**src/rtl/tcp_pkg.sv**
```systemverilog
// Shared TCP/UDP TX definitions: FSM encoding, header word offsets, flag
// bit positions, protocol number and a one's-complement add helper.
package tcp_pkg;

  // Segment builder FSM encoding
  localparam logic [2:0] ST_IDLE = 3'd0;
  localparam logic [2:0] ST_HDR  = 3'd1;
  localparam logic [2:0] ST_OPT  = 3'd2;
  localparam logic [2:0] ST_DATA = 3'd3;
  localparam logic [2:0] ST_LAST = 3'd4;  // final word loaded, waiting for its handshake
  localparam logic [2:0] ST_DONE = 3'd5;

  // 32-bit word offsets inside the fixed 20-byte TCP header
  localparam logic [3:0] HDR_PORTS = 4'd0;
  localparam logic [3:0] HDR_SEQ   = 4'd1;
  localparam logic [3:0] HDR_ACK   = 4'd2;
  localparam logic [3:0] HDR_CTRL  = 4'd3;
  localparam logic [3:0] HDR_URG   = 4'd4;

  // Bit positions inside the 6-bit flags field
  localparam int FLAG_FIN = 0;
  localparam int FLAG_SYN = 1;
  localparam int FLAG_RST = 2;
  localparam int FLAG_PSH = 3;
  localparam int FLAG_ACK = 4;
  localparam int FLAG_URG = 5;

  localparam logic [7:0] PROTO_TCP = 8'd6;

  // Header fields latched on start
  typedef struct packed {
    logic [31:0] ports;
    logic [31:0] seq;
    logic [31:0] ack;
    logic [5:0]  flags;
    logic [15:0] window;
    logic [15:0] urg_ptr;
  } tcp_hdr_t;

  // 32-bit one's-complement add; end-around carry cannot overflow again
  function automatic logic [31:0] oc_add32(input logic [31:0] a, input logic [31:0] b);
    logic [32:0] s;
    s = {1'b0, a} + {1'b0, b};
    return s[31:0] + {31'd0, s[32]};
  endfunction

endpackage

```
**src/rtl/ones_comp_acc32.sv**
```systemverilog
// 32-bit one's-complement accumulator with end-around carry and a 16-bit
// fold output. Shared between the TCP and UDP encoders.
module ones_comp_acc32
  import tcp_pkg::*;
(
  input  logic        clk,
  input  logic        reset,
  input  logic        clear,
  input  logic        load,
  input  logic [31:0] load_val,
  input  logic        add,
  input  logic [31:0] add_val,
  output logic [15:0] fold
);

  logic [31:0] acc_q, acc_d;
  logic [16:0] fold_s;

  // Next accumulator value: clear wins over load, load over add
  always_comb begin
    acc_d = acc_q;
    if (clear)     acc_d = 32'd0;
    else if (load) acc_d = load_val;
    else if (add)  acc_d = oc_add32(acc_q, add_val);
  end

  // Accumulator register
  always_ff @(posedge clk) begin
    if (reset) acc_q <= 32'd0;
    else       acc_q <= acc_d;
  end

  assign fold_s = {1'b0, acc_q[31:16]} + {1'b0, acc_q[15:0]};
  assign fold   = fold_s[15:0] + {15'd0, fold_s[16]};

endmodule

```
**src/rtl/tcp_stream_encoder.sv**
```systemverilog
// Streaming TCP segment builder: header, options and payload as a
// valid/ready word stream, checksum reported after the last word.
module tcp_stream_encoder
  import tcp_pkg::*;
#(
  parameter int         MAX_OPT_WORDS = 10,
  parameter logic [7:0] PROTO         = PROTO_TCP
) (
  input  logic                      clk,
  input  logic                      reset,
  input  logic                      start,
  input  logic [31:0]               src_ip,
  input  logic [31:0]               dest_ip,
  input  logic [31:0]               hdr_ports,
  input  logic [31:0]               seq_num,
  input  logic [31:0]               ack_num,
  input  logic [5:0]                flags,
  input  logic [15:0]               window,
  input  logic [15:0]               urg_ptr,
  input  logic [3:0]                opt_words,
  input  logic [32*MAX_OPT_WORDS-1:0] opt_data,
  input  logic [15:0]               pay_len,
  input  logic [31:0]               s_data,
  input  logic                      s_valid,
  output logic                      s_ready,
  output logic [31:0]               m_data,
  output logic [3:0]                m_keep,
  output logic                      m_valid,
  output logic                      m_last,
  input  logic                      m_ready,
  output logic [15:0]               seg_len,
  output logic [15:0]               csum,
  output logic                      csum_valid,
  output logic                      busy
);

  logic [2:0]  state_q, state_d;
  tcp_hdr_t    hdr_q, hdr_d;
  logic [MAX_OPT_WORDS-1:0][31:0] opt_q, opt_d;
  logic [3:0]  nopt_q, nopt_d;
  logic [3:0]  idx_q, idx_d;
  logic [15:0] rem_q, rem_d;        // payload bytes still to send
  logic [15:0] seg_len_q, seg_len_d;
  logic [31:0] m_data_q, m_data_d;
  logic [3:0]  m_keep_q, m_keep_d;
  logic        m_valid_q, m_valid_d;
  logic        m_last_q, m_last_d;
  logic [15:0] csum_q, csum_d;
  logic        csum_valid_q, csum_valid_d;

  logic [3:0]  nopt_in;
  logic [15:0] seg_len_in;
  logic [31:0] acc_load_val, acc_add_val;
  logic        acc_clear, acc_load, acc_add;
  logic [15:0] acc_fold;
  logic        out_en, s_ready_c;
  logic [31:0] hdr_word, opt_word, data_masked;
  logic [3:0]  data_keep;
  logic        emit, emit_last;
  logic [31:0] emit_word;
  logic [3:0]  emit_keep;

  assign nopt_in    = (opt_words > 4'(MAX_OPT_WORDS)) ? 4'(MAX_OPT_WORDS) : opt_words;
  assign seg_len_in = {10'd0, (4'd5 + nopt_in), 2'b00} + pay_len;
  // Pseudo-header sum plus the first header word, which leaves on the start edge
  assign acc_load_val = oc_add32(oc_add32(oc_add32(src_ip, dest_ip),
                                          {8'd0, PROTO, seg_len_in}), hdr_ports);

  assign out_en    = !m_valid_q || m_ready;
  assign s_ready_c = !reset && (state_q == ST_DATA) && out_en;

  // Header word selected by the running word index
  always_comb begin
    case (idx_q)
      HDR_SEQ:  hdr_word = hdr_q.seq;
      HDR_ACK:  hdr_word = hdr_q.ack;
      HDR_CTRL: hdr_word = {4'd5 + nopt_q, 6'b0, hdr_q.flags, hdr_q.window};
      HDR_URG:  hdr_word = {16'h0000, hdr_q.urg_ptr};
      default:  hdr_word = hdr_q.ports;
    endcase
  end

  // Option word mux
  always_comb begin
    opt_word = 32'd0;
    for (int i = 0; i < MAX_OPT_WORDS; i++)
      if (idx_q == 4'(i)) opt_word = opt_q[i];
  end

  // Payload keep mask (MSB-aligned on the final word) and zeroing of unused bytes
  always_comb begin
    data_keep = 4'b1111;
    if (rem_q <= 16'd4) begin
      case (rem_q[2:0])
        3'd1:    data_keep = 4'b1000;
        3'd2:    data_keep = 4'b1100;
        3'd3:    data_keep = 4'b1110;
        default: data_keep = 4'b1111;
      endcase
    end
    data_masked = s_data & {{8{data_keep[3]}}, {8{data_keep[2]}},
                            {8{data_keep[1]}}, {8{data_keep[0]}}};
  end

  // FSM, field latching, output register and checksum sequencing
  always_comb begin
    state_d      = state_q;
    hdr_d        = hdr_q;
    opt_d        = opt_q;
    nopt_d       = nopt_q;
    idx_d        = idx_q;
    rem_d        = rem_q;
    seg_len_d    = seg_len_q;
    m_data_d     = m_data_q;
    m_keep_d     = m_keep_q;
    m_valid_d    = m_valid_q;
    m_last_d     = m_last_q;
    csum_d       = csum_q;
    csum_valid_d = 1'b0;
    acc_clear    = 1'b0;
    acc_load     = 1'b0;
    emit         = 1'b0;
    emit_last    = 1'b0;
    emit_word    = 32'd0;
    emit_keep    = 4'b1111;

    if (m_valid_q && m_ready) begin
      m_valid_d = 1'b0;
      m_last_d  = 1'b0;
    end

    case (state_q)
      ST_IDLE: if (start) begin
        hdr_d.ports   = hdr_ports;
        hdr_d.seq     = seq_num;
        hdr_d.ack     = ack_num;
        hdr_d.flags   = flags;
        hdr_d.window  = window;
        hdr_d.urg_ptr = urg_ptr;
        opt_d         = opt_data;
        nopt_d        = nopt_in;
        rem_d         = pay_len;
        seg_len_d     = seg_len_in;
        m_data_d      = hdr_ports;
        m_keep_d      = 4'b1111;
        m_valid_d     = 1'b1;
        m_last_d      = 1'b0;
        acc_load      = 1'b1;
        idx_d         = HDR_SEQ;
        state_d       = ST_HDR;
      end
      ST_HDR: if (out_en) begin
        emit      = 1'b1;
        emit_word = hdr_word;
        idx_d     = idx_q + 4'd1;
        if (idx_q == HDR_URG) begin
          idx_d = 4'd0;
          if (nopt_q != 4'd0)     state_d = ST_OPT;
          else if (rem_q != 16'd0) state_d = ST_DATA;
          else begin
            state_d   = ST_LAST;
            emit_last = 1'b1;
          end
        end
      end
      ST_OPT: if (out_en) begin
        emit      = 1'b1;
        emit_word = opt_word;
        idx_d     = idx_q + 4'd1;
        if (idx_q == nopt_q - 4'd1) begin
          idx_d = 4'd0;
          if (rem_q != 16'd0) state_d = ST_DATA;
          else begin
            state_d   = ST_LAST;
            emit_last = 1'b1;
          end
        end
      end
      ST_DATA: if (s_valid && s_ready_c) begin
        emit      = 1'b1;
        emit_word = data_masked;
        emit_keep = data_keep;
        if (rem_q <= 16'd4) begin
          rem_d     = 16'd0;
          emit_last = 1'b1;
          state_d   = ST_LAST;
        end else begin
          rem_d = rem_q - 16'd4;
        end
      end
      ST_LAST: if (m_valid_q && m_ready && m_last_q) begin
        // Last word already added at load time, so the sum is final here
        csum_d       = ~acc_fold;
        csum_valid_d = 1'b1;
        state_d      = ST_DONE;
      end
      ST_DONE: begin
        acc_clear = 1'b1;
        state_d   = ST_IDLE;
      end
      default: state_d = ST_IDLE;
    endcase

    if (emit) begin
      m_data_d  = emit_word;
      m_keep_d  = emit_keep;
      m_valid_d = 1'b1;
      m_last_d  = emit_last;
    end
  end

  assign acc_add     = emit;
  assign acc_add_val = emit_word;

  // State registers
  always_ff @(posedge clk) begin
    if (reset) begin
      state_q      <= ST_IDLE;
      hdr_q        <= '0;
      opt_q        <= '0;
      nopt_q       <= 4'd0;
      idx_q        <= 4'd0;
      rem_q        <= 16'd0;
      seg_len_q    <= 16'd0;
      m_data_q     <= 32'd0;
      m_keep_q     <= 4'd0;
      m_valid_q    <= 1'b0;
      m_last_q     <= 1'b0;
      csum_q       <= 16'd0;
      csum_valid_q <= 1'b0;
    end else begin
      state_q      <= state_d;
      hdr_q        <= hdr_d;
      opt_q        <= opt_d;
      nopt_q       <= nopt_d;
      idx_q        <= idx_d;
      rem_q        <= rem_d;
      seg_len_q    <= seg_len_d;
      m_data_q     <= m_data_d;
      m_keep_q     <= m_keep_d;
      m_valid_q    <= m_valid_d;
      m_last_q     <= m_last_d;
      csum_q       <= csum_d;
      csum_valid_q <= csum_valid_d;
    end
  end

  ones_comp_acc32 u_acc (
    .clk      (clk),
    .reset    (reset),
    .clear    (acc_clear),
    .load     (acc_load),
    .load_val (acc_load_val),
    .add      (acc_add),
    .add_val  (acc_add_val),
    .fold     (acc_fold)
  );

  assign s_ready    = s_ready_c;
  assign m_data     = m_data_q;
  assign m_keep     = m_keep_q;
  assign m_valid    = m_valid_q;
  assign m_last     = m_last_q;
  assign seg_len    = seg_len_q;
  assign csum       = csum_q;
  assign csum_valid = csum_valid_q;
  assign busy       = (state_q != ST_IDLE);

endmodule
```
**config.mk**
```make
export PLATFORM = ihp-sg13g2
export DESIGN_NAME = tcp_stream_encoder
export DESIGN_NICKNAME = d
export VERILOG_FILES = /design/src/rtl/tcp_pkg.sv /design/src/rtl/ones_comp_acc32.sv /design/src/rtl/tcp_stream_encoder.sv
export SDC_FILE = /design/constraint.sdc
export NUM_CORES = 2
export LEC_CHECK = 0
export BUFFER_PORTS_ARGS = -buffer_cell sg13g2_buf_2
export CORE_MARGIN = 25
export CORE_UTILIZATION = 40
export DETAILED_ROUTE_END_ITERATION = 8
export PLACE_DENSITY = 0.61
export SYNTH_ARGS = -nofsm -noshare
export SYNTH_HDL_FRONTEND = slang
export SYNTH_SLANG_ARGS = --single-unit
```
**constraint.sdc**
```tcl
create_clock -name clk -period 18.64 [get_ports clk]
set_input_delay 1.864 -clock clk [delete_from_list [all_inputs] [get_ports clk]]
set_output_delay 1.864 -clock clk [all_outputs]
set_load 0.005 [all_outputs]
```
* Yosys cells after proc, flatten, opt, wreduce, memory -nomap -nowiden
Cells that the tools add are included.
** Word-level totals
- Logic and storage cells :: 175
- Bits in registers :: 584
** Operators by class
- Multiplexer cells :: 73
- $add $sub $neg :: 16
- Magnitude comparators :: 2
- Bitwise logic cells :: 3
- Equal/unequal tests :: 26
- Reduce and logical (&&, ||, !) cells :: 27
** Operator list (count)
- 32-bit two-way mux :: 18
- 32-bit by 1-bit adder with 32-bit output :: 4
- 32-bit case mux with 4 select lines :: 1
- 32-bit by 32-bit adder with 33-bit output :: 3
- 32-bit case mux with 3 select lines :: 1
- 16-bit two-way mux :: 3
- 4-bit two-way mux :: 11
- 32-bit by 19-bit adder with 33-bit output :: 1
- 3-bit two-way mux :: 11
- 32-bit bitwise AND :: 1
- 16-bit case mux with 2 select lines :: 1
- 1-bit two-way mux :: 22
- 16-bit by 16-bit adder with 17-bit output :: 1
- 16-bit by 1-bit adder with 16-bit output :: 1
- 6-bit by 16-bit adder with 16-bit output :: 1
- 4-bit by 3-bit equality test with 1-bit output (second input constant) :: 4
- 16-bit by 3-bit less-or-equal comparator with 1-bit output (second input constant) :: 1
- 16-bit NOT :: 1
- 16-bit nonzero test :: 1
- 16-bit by 3-bit subtractor with 16-bit output (second input constant) :: 1
- 3-bit case mux with 5 select lines :: 1
- 3-bit by 2-bit equality test with 1-bit output (second input constant) :: 4
- 2-bit inequality test (second input constant) :: 6
- 4-bit case mux with 3 select lines :: 1
- 28 further kinds :: 47

* Depth between registers and ports, before layout
- Depth in word-level cells :: 17
- Gate-level depth with buffers :: 51
- Depth with buffers taken out :: 31

* Hierarchy
A second synthesis with hierarchy kept.
** Second synthesis, totals
- Cells, all modules :: 6017
- Area total of the unflattened synthesis :: 79279.4 µm²
** Modules (own cells, without submodules)
- tcp_stream_encoder :: times used 1, cells each 5083, area an instance 68459.3 µm²
- ones_comp_acc32 :: times used 1, cells each 934, area an instance 10820.1 µm²

* Worst setup path before layout
Ideal clock, no wire load.
- Kind :: input port to flip-flop
- Start point :: input src_ip[3]
- End point :: register u_acc.acc_q[31]
- Buffers on the path :: 17
- Stages on the path :: 46
- Data required time :: 18502 ps
- Arrival :: 7130 ps
- Path slack :: 11372 ps
- Setup time :: 138 ps
- Cells stage by stage :: buf_8 -> xor2_1 -> and3_1 -> buf_4 -> a221oi_1 -> buf_4 -> nor2_1 -> mux2_1 -> or4_1 -> buf_4 -> a221oi_1 -> buf_2 -> buf_8 -> and4_1 -> buf_4 -> nand4_1 -> buf_2 -> xnor2_1 -> [10 not listed] -> buf_2 -> and3_1 -> buf_2 -> a221oi_1 -> or3_1 -> buf_8 -> o21ai_1 -> and3_2 -> buf_4 -> nand2_1 -> buf_8 -> a221oi_1 -> or3_1 -> buf_1 -> nand2_1 -> mux2_1 -> or4_1 -> a221oi_1
** On the way
- Word-level cells in the longest chain between the ends :: 7
** RTL lines
- from (decl) :: RTL line tcp_stream_encoder.sv:12 : input logic [31:0] src_ip,
- 32-bit by 32-bit adder with 33-bit output :: RTL line tcp_pkg.sv:43 : s = {1'b0, a} + {1'b0, b};
- 32-bit by 1-bit adder with 32-bit output :: RTL line tcp_pkg.sv:44 : return s[31:0] + {31'd0, s[32]};
- 32-bit by 19-bit adder with 33-bit output :: RTL line tcp_pkg.sv:43
- 32-bit by 1-bit adder with 32-bit output :: RTL line tcp_pkg.sv:44
- 32-bit by 32-bit adder with 33-bit output :: RTL line tcp_pkg.sv:43
- 32-bit by 1-bit adder with 32-bit output :: RTL line tcp_pkg.sv:44
- 32-bit two-way mux :: RTL line ones_comp_acc32.sv:23 : else if (load) acc_d = load_val;
- to (signal assigned) :: RTL line ones_comp_acc32.sv:29 : if (reset) acc_q <= 32'd0;
- to (signal assigned) :: RTL line ones_comp_acc32.sv:30 : else acc_q <= acc_d;
- to (decl) :: RTL line ones_comp_acc32.sv:16 : logic [31:0] acc_q, acc_d;
Every way passes these cells.
A chain may end at the register's enable or synchronous reset.

* Final worst setup path
- Start point :: input dest_ip[1]
- End point :: register u_acc.acc_q[31]
** On the way
- Word-level cells in the longest chain between the ends :: 7
** RTL lines
- from (decl) :: RTL line tcp_stream_encoder.sv:13 : input logic [31:0] dest_ip,
- 32-bit by 32-bit adder with 33-bit output :: RTL line tcp_pkg.sv:43
- 32-bit by 1-bit adder with 32-bit output :: RTL line tcp_pkg.sv:44
- 32-bit by 19-bit adder with 33-bit output :: RTL line tcp_pkg.sv:43
- 32-bit by 1-bit adder with 32-bit output :: RTL line tcp_pkg.sv:44
- 32-bit by 32-bit adder with 33-bit output :: RTL line tcp_pkg.sv:43
- 32-bit by 1-bit adder with 32-bit output :: RTL line tcp_pkg.sv:44
- 32-bit two-way mux :: RTL line ones_comp_acc32.sv:23
Every way passes these cells.

==> impl_metrics.csv <==
group,metric,value,unit
sta,drv_slew,0,
synthesis,synth_cell_types,40,
power,p_per_area,55.8,nW/µm²
grt,track_usage,0.128,
worst_setup_path,reg2reg_to,"u_acc.acc_q[23]",
sta,setup_viol,0,
synthesis,ys_seq_area_frac,0.370,
finish,nets,7439,
drt,wl_per_cell,36.0,µm
grt,antenna_found_initial,3,
sta,hold_viol_final,0,
finish,drive_gt1_frac,0.115,
die,die_area,240000,µm²
die,core_area,191000,µm²
worst_setup_path,cpMaxStageDelayCell,"a221oi_1",
sta,rsz0062_at_grt,"no",
job,max_cap_viol_count,0,
sta,min_period_over_period,0.509,
worst_setup_path,cp-end-kind,"flop",
clock_tree,clockBufferDepth,3,
clock_tree,cts_tree,"done",
die,die_h,490,µm
status,failed_checks,"fanout limit",
status,outcome,"finished with violations",
synthesis,syn_avg_cell_area,13.2,µm²
sta,worst_pin_slew,1300,ps
drt,wirelength,247,mm
clock_tree,cts_sinks,584,
clock_tree,clk_pin_slew,30,ps
drt,drt-pass1-iter-count,7,
hold_path,whs_path_depth,2,
drt,via_per_inst,6.35,
clock_tree,cts_made_buffers,90,
synthesis,syn_area,77400,µm²
placed_design,io_buffers,647,
clock_tree,htree_levels,4,
power,p_leak,6.73,µW
sta,setup_ws,9140,ps
worst_setup_path,slowest_delay,490,ps
worst_setup_path,cp-start-kind,"input port",
synthesis,ys_seq_elements,584,
grt,grt_pass1_vias,43005,
drt,ant_nets,0,
placed_design,place_ws,9060,ps
worst_setup_path,crit_buf_inv,3,
die,std_cell_rows,115,
drt,drt_iter0_drc,3347,
hold_path,hp-start,"opt_q[294]",
sta,fanout_violations,1,
clock_tree,ctsResizeCount,0,
hold_path,hold_end,"opt_q[294]",
worst_setup_path,required,18850,ps
grt,grt_pass1_wl,347,mm
grt,overflow,0,
worst_setup_path,path_class,"input port to flop",
worst_setup_path,reg2reg_from,"idx_q[3]",
sta,slew_headroom,0.483,
sta,fmax,105,MHz
synthesis,synthCells,5842,
placed_design,dp_hpwl,212,mm
hold_path,hold_class,"flop to flop",
power,total_power,4960,µW
drt,drc,0,
sta,period_needed,9500,ps
worst_setup_path,cp.arrival,9710,ps
worst_setup_path,path_max_fanout,8,
clock_tree,clkLatencyLatePin,350,ps
synthesis,yosys_warnings,1,
synthesis,synth_top_flop_cell,"dfrbpq_1",
clock_tree,hold_buffers,0,
worst_setup_path,reg2regPathDepth,29,
die,start_util,0.405,
clock_tree,cts_root_buf,"buf_16",
power,ir_drop,3.32,mV
worst_setup_path,rrSetupSlack,11900,ps
grt,grt_max_degree,17,
clock_tree,postCtsSetupBuffers,0,
sta,tns,0,ps
sta,whs,295,ps
sta,clock_skew,14.7,ps
worst_setup_path,path_delay_family,"simple AND/OR/NAND/NOR gates",
die,taps,0,
die,ios,648,
placed_design,routabilityCongestion,0.614,
worst_setup_path,cp_common_cell,"a221oi_1",
die,fp.dieW,490,µm
finish,utilization,0.466,
drt,via_count,43617,
finish,syn2layout_area_growth,14.9,%
## power breakdown
part           internal, µW  switching, µW
clock                   755            405
sequential             2050            124
combinational           557           1060
total                  3360           1590
## synthesized netlist by cell type (2+ instances only)
master       n  share of area
and3_2       6        0.00098
nand3b_1    32         0.0053
a21o_1      83          0.014
nand2_2      2        0.00028
a21oi_2     12         0.0023
buf_4       42         0.0079
a21oi_1    684          0.080
a221oi_1   178          0.033
nor3_2       5         0.0011
inv_1      189          0.013
nor3_1     109          0.013
nor4_2      12         0.0034
or3_1       22         0.0036
o21ai_1    297          0.035
or2_1       65         0.0076
nand4_1    102          0.014
buf_1      570          0.053
nand2b_2     3        0.00056
nor4_1      36         0.0051
buf_2       93          0.011
and2_1     125          0.015
and3_1      38         0.0062
nor2_2       4        0.00056
inv_2        2        0.00019
nand3_1    123          0.014
nand2b_1   110          0.013
nor2b_1     70         0.0082
mux4_1       4         0.0020
nand2_1   1198           0.11
dfrbpq_1   584           0.37
a22oi_1    260          0.036
or4_1       18         0.0034
xor2_1      85          0.016
nor2_1     354          0.033
xnor2_1    237          0.044
buf_8       16         0.0049
mux2_1      39         0.0091
and4_1      31         0.0058
## layout make-up
cell class              count  area, µm²
repair buffers           1069       8930
flip-flops and latches    584      28600
clock buffers              97       4400
multi-input cells        4344      41700
fillers                 11796     102000
inverters                 191       1040
tie cells                 584       4240
diodes                      1       5.44
## logic make-up (layout without fill, tap and decap cells)
group	Yosys count	count (layout)	synth area share
muxes	43	43	0.0111
xor gates and xnor gates	322	322	0.0604
and+or+nand+nor	2465	2465	0.267
other	1	585	0.0000938
DFF	584	584	0.370
AOI/OAI and AO/OA	1514	1514	0.201
buffers and inverters	913	1357	0.0912
## cells in the final DEF (no fill, tap or decap), types with 5 or more instances in the layout
cell type and n:
nand2_1 1198, a21oi_1 684, buf_2 647, dfrbpq_1 584, tiehi 584, buf_1 422
nor2_1 354, o21ai_1 297, a22oi_1 260, xnor2_1 237, inv_1 189, a221oi_1 178
and2_1 125, nand3_1 123, nand2b_1 110, nor3_1 109, nand4_1 102, buf_16 97
xor2_1 85, a21o_1 83, nor2b_1 70, or2_1 65, mux2_1 39, and3_1 38
nor4_1 36, nand3b_1 32, and4_1 31, or3_1 22, or4_1 18, a21oi_2 12
nor4_2 12, and3_2 6, nor3_2 5
## through the flow
| stage | cell area, µm² | std cells |
|---|---|---|
| floorplan | 81600 | 6425 |
| global placement | 84500 | 6772 |
| detailed placement | 84500 | 6772 |
| CTS | 88900 | 6869 |
| global route | 88900 | 6870 |
| finish | 88900 | 6870 |
## worst min-delay path: stages (launching register included)
cell and delay [ps]:
dfrbpq_1 170, nand2_1 30, a21oi_1 50
## worst max path at each step
stage               start              end  depth (start not counted)
6_report       dest_ip[1]  u_acc.acc_q[31]                         33
5_1_grt        dest_ip[1]  u_acc.acc_q[31]                         33
4_1_cts        dest_ip[1]  u_acc.acc_q[31]                         33
3_5_place_dp   dest_ip[1]  u_acc.acc_q[31]                         33
2_1_floorplan   src_ip[3]  u_acc.acc_q[31]                         46
3_3_place_gp   dest_ip[1]  u_acc.acc_q[31]                         33
## routing by layer
metal   GRT usage  vias to the layer above  wire, µm
Metal4    0.00391                       32     10500
Metal2      0.287                    20441    116000
Metal3      0.226                     1413    120000
Metal1          -                    21731         -
Metal5   0.000586                        -       565
## sequential cells by signal (all words and copies together), names as in the netlist
name / count
opt_q: 320
idx_q: 4
seg_len: 16
hdr_q: 134
m_last: 1
state_q: 3
u_acc.acc_q: 32
csum_valid: 1
m_valid: 1
m_data: 32
m_keep: 4
rem_q: 16
nopt_q: 4
csum: 16
Note: power is estimated with default switching activity, not from simulation.
